<file path="config.mk">
export PLATFORM = asap7
export DESIGN_NAME = aes_round_ctrl_flat
export DESIGN_NICKNAME = d
export VERILOG_FILES = /design/src/rtl/aes_round_ctrl_if.sv /design/src/rtl/aes_round_ctrl.sv /design/src/flat_wrapper.sv
export SDC_FILE = /design/constraint.sdc
export NUM_CORES = 1
export LEC_CHECK = 0
export CORE_MARGIN = 2
export CORE_UTILIZATION = 55
export CORNER = TC
export CTS_CLUSTER_SIZE = 12
export DETAILED_ROUTE_END_ITERATION = 16
export DONT_BUFFER_PORTS = 1
export GPL_TIMING_DRIVEN = 0
export PLACE_DENSITY = 0.71
export SYNTH_ARGS = -nofsm -noshare
export SYNTH_HDL_FRONTEND = slang
export SYNTH_SLANG_ARGS = --single-unit
</file>
<file path="constraint.sdc">
# times in ps, capacitances in fF
create_clock -name i_clk -period 300 [get_ports i_clk]
set_clock_uncertainty 5 [all_clocks]
set_input_delay 30 -clock i_clk [delete_from_list [all_inputs] [get_ports i_clk]]
set_output_delay 30 -clock i_clk [all_outputs]
set_load 1 [all_outputs]
</file>
<file path="src/rtl/aes_round_ctrl_if.sv">
// rtl/aes_round_ctrl_if.sv - host/datapath bundle for the AES round controller
//
// Purpose: groups the launch request and the round-sequencing outputs of
//          aes_round_ctrl so host, datapath and key schedule share one bundle.
// Parameters:
//   ROUND_W      width of the round index
// Signals:
//   start        host request, a rising edge launches an operation
//   mode         key size: 00=128, 01=192, 10=256, 11=reserved
//   enc_dec      1=encrypt, 0=decrypt
//   abort        cancel a running operation (only with AES_CTRL_ABORT_EN)
//   round        current round-key index
//   step         sub-cycle within the current round
//   first_round  initial AddRoundKey round is active
//   last_round   final round (no MixColumns) is active
//   mode_reg     key size latched at launch
//   enc_dec_reg  direction latched at launch
//   busy         operation in progress
//   done         one-cycle completion pulse
//   err          one-cycle pulse: launch rejected or operation aborted
// Modports: master = host side, slave = controller side.
// Optional feature macro: AES_CTRL_ABORT_EN adds the abort signal.

interface aes_round_ctrl_if #(
    parameter int ROUND_W = 4
) ();
    logic               start;
    logic [1:0]         mode;
    logic               enc_dec;
`ifdef AES_CTRL_ABORT_EN
    logic               abort;
`endif
    logic [ROUND_W-1:0] round;
    logic [2:0]         step;
    logic               first_round;
    logic               last_round;
    logic [1:0]         mode_reg;
    logic               enc_dec_reg;
    logic               busy;
    logic               done;
    logic               err;

    modport master (
`ifdef AES_CTRL_ABORT_EN
        output abort,
`endif
        output start, mode, enc_dec,
        input  round, step, first_round, last_round, mode_reg, enc_dec_reg,
        input  busy, done, err
    );

    modport slave (
`ifdef AES_CTRL_ABORT_EN
        input  abort,
`endif
        input  start, mode, enc_dec,
        output round, step, first_round, last_round, mode_reg, enc_dec_reg,
        output busy, done, err
    );
endinterface

</file>
<file path="src/rtl/aes_round_ctrl.sv">
// rtl/aes_round_ctrl.sv - parametrised AES-128/192/256 round-sequencing controller
//
// Purpose: sequences the round index (up for encrypt, down for decrypt) and the
//          per-round sub-cycle step for an iterative AES datapath, with a
//          busy/done handshake to the host and an err pulse for rejected launches.
// Parameters:
//   CYC_PER_ROUND  cycles each round index is held (1..8)
//   ROUND_W        width of the round index (>=4)
// Ports:
//   i_clk          clock
//   i_reset        synchronous active-high reset
//   bus            aes_round_ctrl_if slave modport (start/mode/enc_dec in,
//                  round/step/first_round/last_round/mode_reg/enc_dec_reg/
//                  busy/done/err out)
// Optional feature macro: AES_CTRL_ABORT_EN adds bus.abort, which cancels a
//   running operation (back to IDLE, err pulse, no done).

module aes_round_ctrl #(
    parameter int CYC_PER_ROUND = 1,
    parameter int ROUND_W       = 4
) (
    input  logic             i_clk,
    input  logic             i_reset,
    aes_round_ctrl_if.slave  bus
);

    localparam logic [1:0] S_IDLE = 2'd0;
    localparam logic [1:0] S_RUN  = 2'd1;
    localparam logic [1:0] S_DONE = 2'd2;

    localparam logic [2:0] STEP_LAST = 3'(CYC_PER_ROUND - 1);

    logic [1:0]         r_state;
    logic               r_start_prev;
    logic [ROUND_W-1:0] r_round;
    logic [2:0]         r_step;
    logic [1:0]         r_mode_reg;
    logic               r_enc_dec_reg;
    logic               r_err;

    logic               w_start_edge;
    logic               w_mode_ok;
    logic [ROUND_W-1:0] w_nr;
    logic               w_step_last;
    logic               w_at_first;
    logic               w_at_final;

    // Round count for a key size; the reserved code never reaches RUN.
    function automatic logic [ROUND_W-1:0] f_nr(input logic [1:0] m);
        case (m)
            2'b01:   f_nr = ROUND_W'(12);
            2'b10:   f_nr = ROUND_W'(14);
            default: f_nr = ROUND_W'(10);
        endcase
    endfunction

    assign w_start_edge = bus.start & ~r_start_prev;
    assign w_mode_ok    = (bus.mode != 2'b11);
    assign w_nr         = f_nr(r_mode_reg);
    assign w_step_last  = (r_step == STEP_LAST);
    // Decrypt walks the key schedule backwards, so first/final swap ends.
    assign w_at_first   = (r_round == (r_enc_dec_reg ? '0 : w_nr));
    assign w_at_final   = (r_round == (r_enc_dec_reg ? w_nr : '0));

    always_ff @(posedge i_clk) begin
        if (i_reset) begin
            r_state       <= S_IDLE;
            r_start_prev  <= 1'b0;
            r_round       <= '0;
            r_step        <= 3'd0;
            r_mode_reg    <= 2'b00;
            r_enc_dec_reg <= 1'b1;
            r_err         <= 1'b0;
        end else begin
            r_start_prev <= bus.start;
            r_err        <= 1'b0;
            case (r_state)
                S_IDLE, S_DONE: begin
                    // DONE accepts a launch too, giving back-to-back operations.
                    if (w_start_edge && w_mode_ok) begin
                        r_state       <= S_RUN;
                        r_mode_reg    <= bus.mode;
                        r_enc_dec_reg <= bus.enc_dec;
                        r_step        <= 3'd0;
                        r_round       <= bus.enc_dec ? '0 : f_nr(bus.mode);
                    end else begin
                        r_state <= S_IDLE;
                        if (w_start_edge) begin
                            r_err <= 1'b1;
                        end
                    end
                end
                S_RUN: begin
`ifdef AES_CTRL_ABORT_EN
                    if (bus.abort) begin
                        r_state <= S_IDLE;
                        r_round <= '0;
                        r_step  <= 3'd0;
                        r_err   <= 1'b1;
                    end else
`endif
                    if (w_step_last) begin
                        r_step <= 3'd0;
                        // Final round holds its index so DONE still shows it.
                        if (w_at_final) begin
                            r_state <= S_DONE;
                        end else begin
                            r_round <= r_enc_dec_reg ? r_round + ROUND_W'(1)
                                                     : r_round - ROUND_W'(1);
                        end
                    end else begin
                        r_step <= r_step + 3'd1;
                    end
                end
                default: r_state <= S_IDLE;
            endcase
        end
    end

    assign bus.round       = r_round;
    assign bus.step        = r_step;
    assign bus.busy        = (r_state == S_RUN);
    assign bus.done        = (r_state == S_DONE);
    assign bus.first_round = bus.busy & w_at_first;
    assign bus.last_round  = bus.busy & w_at_final;
    assign bus.mode_reg    = r_mode_reg;
    assign bus.enc_dec_reg = r_enc_dec_reg;
    assign bus.err         = r_err;

endmodule
</file>
<file path="src/flat_wrapper.sv">
// flat-port wrapper written by rule: the top's interface ports become plain ports
module aes_round_ctrl_flat 
#(
    parameter int CYC_PER_ROUND = 1,
    parameter int ROUND_W       = 4
)
  (i_clk, i_reset, bus_start, bus_mode, bus_enc_dec, bus_round, bus_step, bus_first_round, bus_last_round, bus_mode_reg, bus_enc_dec_reg, bus_busy, bus_done, bus_err);
  aes_round_ctrl_if #(.ROUND_W(ROUND_W)) bus_i ();
  input  logic i_clk;
  input  logic i_reset;
  input wire logic [$bits(bus_i.start)-1:0] bus_start;
  input wire logic [$bits(bus_i.mode)-1:0] bus_mode;
  input wire logic [$bits(bus_i.enc_dec)-1:0] bus_enc_dec;
  output wire logic [$bits(bus_i.round)-1:0] bus_round;
  output wire logic [$bits(bus_i.step)-1:0] bus_step;
  output wire logic [$bits(bus_i.first_round)-1:0] bus_first_round;
  output wire logic [$bits(bus_i.last_round)-1:0] bus_last_round;
  output wire logic [$bits(bus_i.mode_reg)-1:0] bus_mode_reg;
  output wire logic [$bits(bus_i.enc_dec_reg)-1:0] bus_enc_dec_reg;
  output wire logic [$bits(bus_i.busy)-1:0] bus_busy;
  output wire logic [$bits(bus_i.done)-1:0] bus_done;
  output wire logic [$bits(bus_i.err)-1:0] bus_err;
  assign bus_i.start = bus_start;
  assign bus_i.mode = bus_mode;
  assign bus_i.enc_dec = bus_enc_dec;
  assign bus_round = bus_i.round;
  assign bus_step = bus_i.step;
  assign bus_first_round = bus_i.first_round;
  assign bus_last_round = bus_i.last_round;
  assign bus_mode_reg = bus_i.mode_reg;
  assign bus_enc_dec_reg = bus_i.enc_dec_reg;
  assign bus_busy = bus_i.busy;
  assign bus_done = bus_i.done;
  assign bus_err = bus_i.err;
  aes_round_ctrl #(.CYC_PER_ROUND(CYC_PER_ROUND), .ROUND_W(ROUND_W)) u_core (.i_clk(i_clk), .i_reset(i_reset), .bus(bus_i));
endmodule
</file>
==> results of run 1 <==
-- synthesized netlist by cell type --
cell type  instances
OAI21x1            1
AO32x1             1
FAx1               1
XNOR2x2            6
AOI211x1           2
OR4x1              1
OA211x2            3
OA21x2             6
DFFHQNx1          14
BUFx3              1
AND4x1             2
AO221x1            1
AO33x2             1
NOR2x1             6
AND2x2             4
BUFx2              1
NAND2x2            2
OR2x2              2
AO21x2             2
AO21x1             7
INVx2              4
AND3x1             9
XOR2x1             1
NAND2x1            7
OA22x2             1
BUFx4f             1
AND5x1             1
AOI21x1            1
INVx1             10
INVx4              1
OR3x1              3
INVx3              1
-- cells by family (layout without fill, tap and decap cells) --
family,after synthesis,after routing
buffers and inverters,19,30
and+or+nand+nor,37,37
xor gates and xnor gates,7,7
AOI/OAI and AO/OA,26,26
DFF,14,14
adders and majority gates,1,1
-- per-stage QoR --
step           power [mW]  worst slack [ps]  utilization [%]  cells
2_1_floorplan      0.1059             32.74                -    104
3_3_place_gp       0.1099             19.68            63.57    138
3_5_place_dp       0.1103             16.97            63.57    138
4_1_cts            0.1442             6.640            66.78    147
5_1_grt            0.1496            0.1770            67.45    149
6_report           0.1442             7.846            67.45    149
-- worst max-delay path: stages, from the launching register on --
cell      delay (ps)
DFFHQNx1          79
XOR2x1            36
AND2x2            24
XNOR2x2           27
OA21x2            21
AND3x1            26
-- worst max path at each step --
stage	startpoint	to	slack, ps	cells after the start
floorplan	u_core.bus.mode_reg[1]	u_core.bus.round[3]	33	6
global placement	u_core.bus.round[0]	u_core.bus.round[2]	20	7
detailed placement	u_core.bus.round[0]	u_core.bus.round[2]	17	7
CTS	u_core.bus.mode_reg[1]	bus_first_round	7	5
global route	u_core.bus.mode_reg[1]	bus_first_round	0.2	5
finish	u_core.bus.mode_reg[1]	bus_first_round	8	5
-- layer usage --
| layer | global-route usage, % | vias up |
|---|---|---|
| M7 | 0 | - |
| M6 | 0 | 0 |
| M5 | 1.328 | 0 |
| M4 | 2.412 | 15 |
| M3 | 7.435 | 66 |
| M2 | 9.070 | 494 |
| M1 | - | 370 |
-- repair_timing --
item | in CTS | in global routing
hold buffers | 5 | 2
resized for setup | 0 | 0
endpoints found under the hold margin | 5 | 2
-- cell type report --
cell class,instances,area [µm²]
Multi-Input combinational cell,71,7.684
Buffer,3,0.2770
Sequential cell,14,4.082
Inverter,16,0.8311
Clock buffer,4,0.3353
Timing Repair Buffer,7,0.5103
Tap cell,34,0.9914
Fill cell,118,7.100
-- power groups by stage --
| stage | Sequential (mW) | Combinational (mW) | Clock [mW] |
|---|---|---|---|
| floorplan | 0.0669 | 0.0390 | 0 |
| global placement | 0.0674 | 0.0425 | 0 |
| detailed placement | 0.0676 | 0.0427 | 0 |
| CTS | 0.0652 | 0.0440 | 0.0350 |
| global route | 0.0655 | 0.0464 | 0.0377 |
| finish | 0.0652 | 0.0441 | 0.0350 |
==> reports/results.txt, run 1 <==
Syn_area_per_cell = 0.1238 µm²
R2R Path Start = u_core.bus.round[0]
GP Congestion = 0.4998
Antenna diode count = 0
Slew @ Worst Pin = 65.36 ps
NetSw = 45.75 µW
M4 Routed Length = 35 µm
WL per Instance = 1.718 µm
Post-DP HPWL = 202.8 µm
Area Growth Syn to Fin = 14.27%
Fin. Hold Viols = 0
CP Launch Type = flop
Max cap viols = 0
Area contributors post-synth = DFFHQNx1 32%, XNOR2x2 7.5%, AND3x1 6.1%, AO21x1 4.8%, NAND2x1 4.8%
Max Slew Vio Count = 0
WP data required = 265 ps
Worst Hold Class = in -> reg
M3 wire len = 115 µm
Crit. End Element = output pin
Combinational share of power = 30.6%
Core area = 21.81 µm²
Yosys top cell area share = 31.71%
Detail Route Antenna Nets = 0
FF+latch count, synth = 14
Cts bufs inserted = 3
Fin Hold WS = 3.883 ps
Final net count = 123
Drt initial violations = 17
Crit path DAT = 257 ps
Power per Cell Area = 9805 nW/µm²
Static Leak = 12.64 nW
Reg2reg path depth = 7
Die Y = 8.838 µm
Fmax = 3423 MHz
Synth area leader = DFFHQNx1
WL final = 256 µm
Gr usage total = 4.142%
DR vias/cell = 6.342
Hold path start = i_reset
First-pass GRT wire length = 417 µm
Number of remaining DRC errors = 0
Main combinational cell family by area after synthesis = simple AND/OR/NAND/NOR gates
Design area = 14.71 µm²
RR Endpoint = u_core.bus.round[2]
Top Layer Used = M5
Number of global-route vias before repair = 856
Num rows = 17
Number of detailed-route iterations in the first pass = 3
Min cycle time layout = 292.2 ps
Sink Count = 14
CTS H-Tree Depth = 1
Ports = 21
XOR/XNOR Fraction of Synth Area = 8.834%
WS Path Type = reg -> out
Dpl cell area = 13.87 µm²
Part of the power in the clock network = 24.3%
Initial Utilization = 59.02%
Reg power frac = 45.2%
Post-Synthesis Cells = 104
VDD IR-drop max = 3.543 mV
Setup TNS = 0 ps
Clk Latency, worst-skew pair = 43 ps
Die ar. = 78.11 µm²
Post-synthesis sequential area ratio = 31.71%
Unique masters post-synth = 32
Normalized max-slew margin = 79.57%
Port bufs = 0
Final setup vio count = 0
Largest register FFs = 4
Vias = 945
Ratio of cells with drive above 1 in the final layout = 40.87%
CP Max Fanout = 4
R2r setup slk = 19 ps
Clock transition at path regs = 26 ps
Post-synthesis compound-gate area fraction = 22.65%
Commonest non-fill, non-tap cell in the layout = DFFHQNx1
Period Utilization, post-route = 97.38%
WHS Path Cells = 2
Yosys Warn Count = 1
Pint = 98.48 µW
Die width = 8.838 µm
Status = finished clean
Highest-count cells in the layout ignoring fill and taps = 14 x DFFHQNx1, 11 x BUFx2, 10 x INVx1
Sw Share = 31.72%
TritonCTS clock tree = built
WL M2 = 92 µm
Worst Hold Path EP = u_core.bus.step[2]
Global route total overflow = 0
Adder and majority gate portion of the synthesized area = 1.586%
Cell area after synthesis = 12.87 µm²
Max clock buf depth = 2
Postcts setup bufs = 0
Syn nets = 111
Simple-gate portion of the synthesized area = 26.61%
Unrepaired setup endpoints after global routing = false
CTS root buf = BUFx2
Largest net degree at the start of global routing = 11
Power figures use the tool's default switching activity.
==> run 2: changes to the inputs <==
--- a/config.mk
+++ b/config.mk
@@ -5,6 +5,7 @@
 export SDC_FILE = /design/constraint.sdc
 export NUM_CORES = 1
 export LEC_CHECK = 0
+export CORE_ASPECT_RATIO = 0.8
 export CORE_MARGIN = 2
 export CORE_UTILIZATION = 55
 export CORNER = TC
==> run 2 against run 1 <==
Sequential share of layout area increased by 0.29 points. Register-to-register slack got worse by 5 ps. First-iteration DRC count increased by 150%. Clock-buffer cell count unchanged. Maximum frequency increased by 0.85%. Final area decreased by 0.69%. Utilization about the same. Critical endpoint unchanged. Highest routed layer unchanged.
==> reports/results.txt, run 2 (same netlist as run 1, synthesis figures left out) <==
Status = finished clean
VDD IR-drop max = 4.032 mV
Global route total overflow = 0
FF+latch area = 4.097 µm²
Crit-path slowest cell = DFFHQNx2
Final setup vio count = 0
Antenna diode count = 0
Vias = 948
Normalized max-slew margin = 81.41%
Largest net degree at the start of global routing = 11
Setup TNS = 0 ps
Core area = 21.65 µm²
Max Slew Vio Count = 0
CTS root buf = BUFx2
Design area = 14.61 µm²
Clock transition at path regs = 27 ps
Worst Hold Class = in -> reg
Num rows = 15
Fillers = 117
Die Y = 8.327 µm
Tot Pwr = 144.2 µW
First-pass GRT wire length = 403 µm
Highest-count cells in the layout ignoring fill and taps = 13 x DFFHQNx1, 11 x BUFx2, 10 x INVx1
Cts bufs inserted = 3
Ratio of cells with drive above 1 in the final layout = 41.74%
Fin. Hold Viols = 0
CP Launch Type = flop
GP Congestion = 0.5004
Min cycle time layout = 289.7 ps
Ports = 21
Fmax = 3452 MHz
Number of global-route vias before repair = 864
Cell Chain, Critical Path = XOR2x1, AND2x2, XNOR2x2, OA21x2, AND3x1
Clk Latency, worst-skew pair = 43 ps
Worst setup margin = 10.31 ps
Unrepaired setup endpoints after global routing = false
Slew @ Worst Pin = 59.47 ps
CP Max Fanout = 4
CTS H-Tree Depth = 1
Largest register FFs = 4
WS Path Type = reg -> out
Dpl cell area = 13.75 µm²
Commonest non-fill, non-tap cell in the layout = DFFHQNx1
Crit. End Element = output pin
M4 Routed Length = 28 µm
Number of detailed-route iterations in the first pass = 2
Power per Cell Area = 9872 nW/µm²
Number of remaining DRC errors = 0
WHS Path Cells = 2
RR Endpoint = u_core.bus.round[2]
Detail Route Antenna Nets = 0
Drt initial violations = 42
Sink Count = 14
WL per Instance = 1.786 µm
Max clock buf depth = 2
Postcts setup bufs = 0
Gr usage total = 4.101%
R2r setup slk = 14 ps
Top Layer Used = M5
M3 wire len = 115 µm
Reg2reg path depth = 7
Post-DP HPWL = 200.6 µm
Multi-input logic area = 7.684 µm²
Worst Hold Path EP = u_core.bus.step[2]
Die width = 9.409 µm
Port bufs = 0
Hold path start = i_reset
Initial Utilization = 59.46%
Final net count = 123
WP data required = 265 ps
Pre-CTS setup slack = 17.57 ps
Fin Hold WS = 2.914 ps
Crit-path max cell delay = 80 ps
DR vias/cell = 6.538
Max cap viols = 0
WL final = 259 µm
Static Leak = 12.69 nW
Period Utilization, post-route = 96.56%
TritonCTS clock tree = built
Crit path DAT = 255 ps
Die ar. = 78.35 µm²
R2R Path Start = u_core.bus.round[0]
WL M2 = 105 µm
Area Growth Syn to Fin = 13.48%
run 2: cell types whose count changed in the layout (fill, tap and decap cells not counted):
cell and delta:
DFFHQNx1 -1, DFFHQNx2 +1
run 2: repair_timing:
action	in CTS	in global routing
hold buffers	5	2
endpoints found under the hold margin	5	2
gates resized for setup	0	1
endpoints found under the setup margin	0	1
run 2: metal layers:
metal  vias to the layer above  track usage [%]
M1                         370                -
M7                           -                0
M6                           0                0
M4                          16            2.494
M2                         510            8.870
M5                           0            1.071
M3                          52            7.545
run 2: worst max-delay path by stage:
stage / slack (ps) / startpoint / endpoint
floorplan: 33 / u_core.bus.mode_reg[1] / u_core.bus.round[3]
global placement: 22 / u_core.bus.round[0] / u_core.bus.round[2]
detailed placement: 18 / u_core.bus.round[0] / u_core.bus.round[2]
finish: 10 / u_core.bus.mode_reg[1] / bus_first_round
CTS: 6 / u_core.bus.mode_reg[1] / bus_first_round
global route: 2 / u_core.bus.mode_reg[1] / bus_first_round
run 2: where the power goes:
group	switching [mW]	total, mW	leakage (nW)	internal (mW)
combinational	0.0222	0.0442	9.19	0.0220
clock	0.0184	0.0348	0.341	0.0164
sequential	0.00502	0.0653	3.16	0.0603
run 2: final cells by class:
class | count | area share, %
plain buffers | 3 | 1.896
clock buffers | 4 | 2.295
inverters | 16 | 5.689
multi-input cells | 71 | 52.59
flip-flops and latches | 14 | 28.04
well taps | 30 | 5.988
repair buffers | 7 | 3.493
run 2: critical path: cells and delay by family, from the launching register on:
kind | cells | cell delay (ps)
flip-flops | 1 | 80
AO/OA/AOI/OAI | 1 | 21
AND/OR/NAND/NOR | 2 | 50
XOR/XNOR | 2 | 61
run 2: metrics by stage:
stage	std cells	util, %
finish	145	67.47
global route	145	67.47
CTS	143	66.73
detailed placement	134	63.50
global placement	134	63.50
floorplan	104	-
==> run 3: changes to the inputs <==
==> constraint.sdc (replaced) <==
# times in ps, capacitances in fF
create_clock -name i_clk -period 290 [get_ports i_clk]
set_clock_uncertainty 5 [all_clocks]
set_input_delay 29 -clock i_clk [delete_from_list [all_inputs] [get_ports i_clk]]
set_output_delay 29 -clock i_clk [all_outputs]
set_load 1 [all_outputs]
==> run 3 against run 2 <==
Final cell count increased by 2.1%. Utilization increased by 1.6 points. Final area increased by 2.4%. Wire length increased by 1.2%. Die area unchanged. Flip-flop and latch count unchanged. Combinational power increased by 9.0%. Clock-buffer cell count unchanged. Sequential share of layout area decreased by 0.56 points. Total power increased by 5.3%. Clock power increased by 5%. Critical path type unchanged. Critical endpoint is now bus_last_round.
==> reports/results.txt, run 3 (same netlist as run 1, synthesis figures left out) <==
Crit. End Element = output pin
Max clock buf depth = 2
Fillers = 120
TritonCTS clock tree = built
WS Path Type = reg -> out
Clock transition at path regs = 27 ps
Cts bufs inserted = 3
Sw Share = 31.67%
Max Slew Vio Count = 0
Largest net degree at the start of global routing = 11
Normalized max-slew margin = 82.58%
Number of global-route vias before repair = 883
CTS root buf = BUFx2
Final setup vio count = 0
Die ar. = 78.35 µm²
Combinational share of power = 31.7%
Ports = 21
Highest-count cells in the layout ignoring fill and taps = 12 x DFFHQNx1, 11 x BUFx2, 9 x INVx1, 9 x AND3x1
Worst Hold Class = in -> reg
Gr usage total = 4.146%
WP data required = 256 ps
Critical path depth in cells = 5
Reg2reg path depth = 7
R2r setup slk = 14 ps
WHS Path Cells = 2
CP Launch Type = flop
Port bufs = 0
Slew @ Worst Pin = 55.75 ps
Power per Cell Area = 10,150 nW/µm²
Vias = 965
Most used cell, CP = AND3x1
Part of the power in the clock network = 24.0%
RR Endpoint = u_core.bus.round[3]
Pint = 103.7 µW
Commonest non-fill, non-tap cell in the layout = DFFHQNx1
First-pass GRT wire length = 408 µm
Period Utilization, post-route = 97.25%
Status = finished clean
Tot Pwr = 151.8 µW
Unrepaired setup endpoints after global routing = false
Final net count = 126
Core area = 21.65 µm²
Reg power frac = 44.3%
NetSw = 48.09 µW
Antenna diode count = 0
Ratio of cells with drive above 1 in the final layout = 44.92%
Die width = 9.409 µm
VDD IR-drop max = 4.890 mV
Fmax = 3546 MHz
Initial Utilization = 59.46%
CP bufs+invs = 2
Number of detailed-route iterations in the first pass = 2
Crit-path max cell delay = 67 ps
Hold path start = i_reset
Static Leak = 13.42 nW
Min cycle time layout = 282.0 ps
CP Max Fanout = 7
Crit-path slowest cell = DFFHQNx1
Crit path DAT = 248 ps
WL per Instance = 1.770 µm
WL final = 262 µm
Max cap viols = 0
GP Congestion = 0.5004
Number of remaining DRC errors = 0
R2R Path Start = u_core.bus.mode_reg[1]
Largest register FFs = 4
Post-DP HPWL = 200.6 µm
Delay-heaviest family, CP = flip-flops
Setup TNS = 0 ps
DR vias/cell = 6.520
Detail Route Antenna Nets = 0
CTS H-Tree Depth = 1
Num rows = 15
Fin. Hold Viols = 0
Cell Chain, Critical Path = BUFx4f, INVx3, AND3x1, AO33x2, AND3x1
Worst Hold Path EP = u_core.bus.step[2]
Clk Latency, worst-skew pair = 43 ps
Global route total overflow = 0
Area Growth Syn to Fin = 16.20%
Die Y = 8.327 µm
Sink Count = 14
Drt initial violations = 31
## run 3: cell count changes in the layout (fill, tap and decap cells not counted)
cell	previous run	this run
BUFx6f	0	1
INVx1	10	9
DFFHQNx1	13	12
INVx2	4	5
BUFx3	1	3
DFFHQNx2	1	2
## run 3: power groups by stage
stage               Combinational [mW]  Sequential (mW)  Clock, mW
finish                          0.0482           0.0673     0.0364
global route                    0.0503           0.0677     0.0385
CTS                             0.0475           0.0673     0.0363
detailed placement              0.0442           0.0699          0
global placement                0.0442           0.0697          0
floorplan                       0.0403           0.0692          0
## run 3: timing repair
action,CTS,global route
setup endpoints to repair,1,2
hold endpoints to repair,5,1
resized for setup,1,2
setup buffers,2,1
hold buffers,6,1
## run 3: worst max-delay path by stage
stage	startpoint	endpoint	slack, ps
after global placement	u_core.bus.round[0]	u_core.bus.round[2]	12
final	u_core.bus.enc_dec_reg	bus_last_round	8
after CTS	u_core.bus.round[0]	u_core.bus.round[2]	4
after floorplan	u_core.bus.mode_reg[1]	u_core.bus.round[3]	23
after detailed placement	u_core.bus.round[0]	u_core.bus.round[2]	8
after global routing	u_core.bus.mode_reg[1]	bus_first_round	0.2
## run 3: layout make-up
type | count | area, µm² | area share (%)
Buffer | 3 | 0.2770 | 1.852
Clock buffer | 4 | 0.3353 | 2.242
Inverter | 16 | 0.8456 | 5.653
Multi-Input combinational cell | 71 | 7.684 | 51.36
Sequential cell | 14 | 4.112 | 27.49
Tap cell | 30 | 0.8748 | 5.848
Timing Repair Buffer | 10 | 0.8311 | 5.556
## run 3: through the flow
step	hold WS (ps)	cell area (µm²)	std cells	setup slack [ps]	util, %
3_3_place_gp	31.60	13.75	134	12.19	63.50
5_1_grt	1.619	14.96	148	0.1625	69.09
6_report	1.634	14.96	148	7.964	69.09
4_1_cts	0.3070	14.77	146	3.554	68.22
3_5_place_dp	31.82	13.75	134	7.573	63.50
2_1_floorplan	30.75	12.87	104	22.74	-
## run 3: routing by layer
metal  part of all wire, %  wire length [µm]  up-vias  track usage, %
M1                       -                 -      377               -
M2                      40               106      516           8.866
M3                      44               116       56           7.665
M4                      11                30       16           2.597
M5                     3.8                10        0           1.071
M6                       0                 0        0               0
M7                       0                 0        -               0
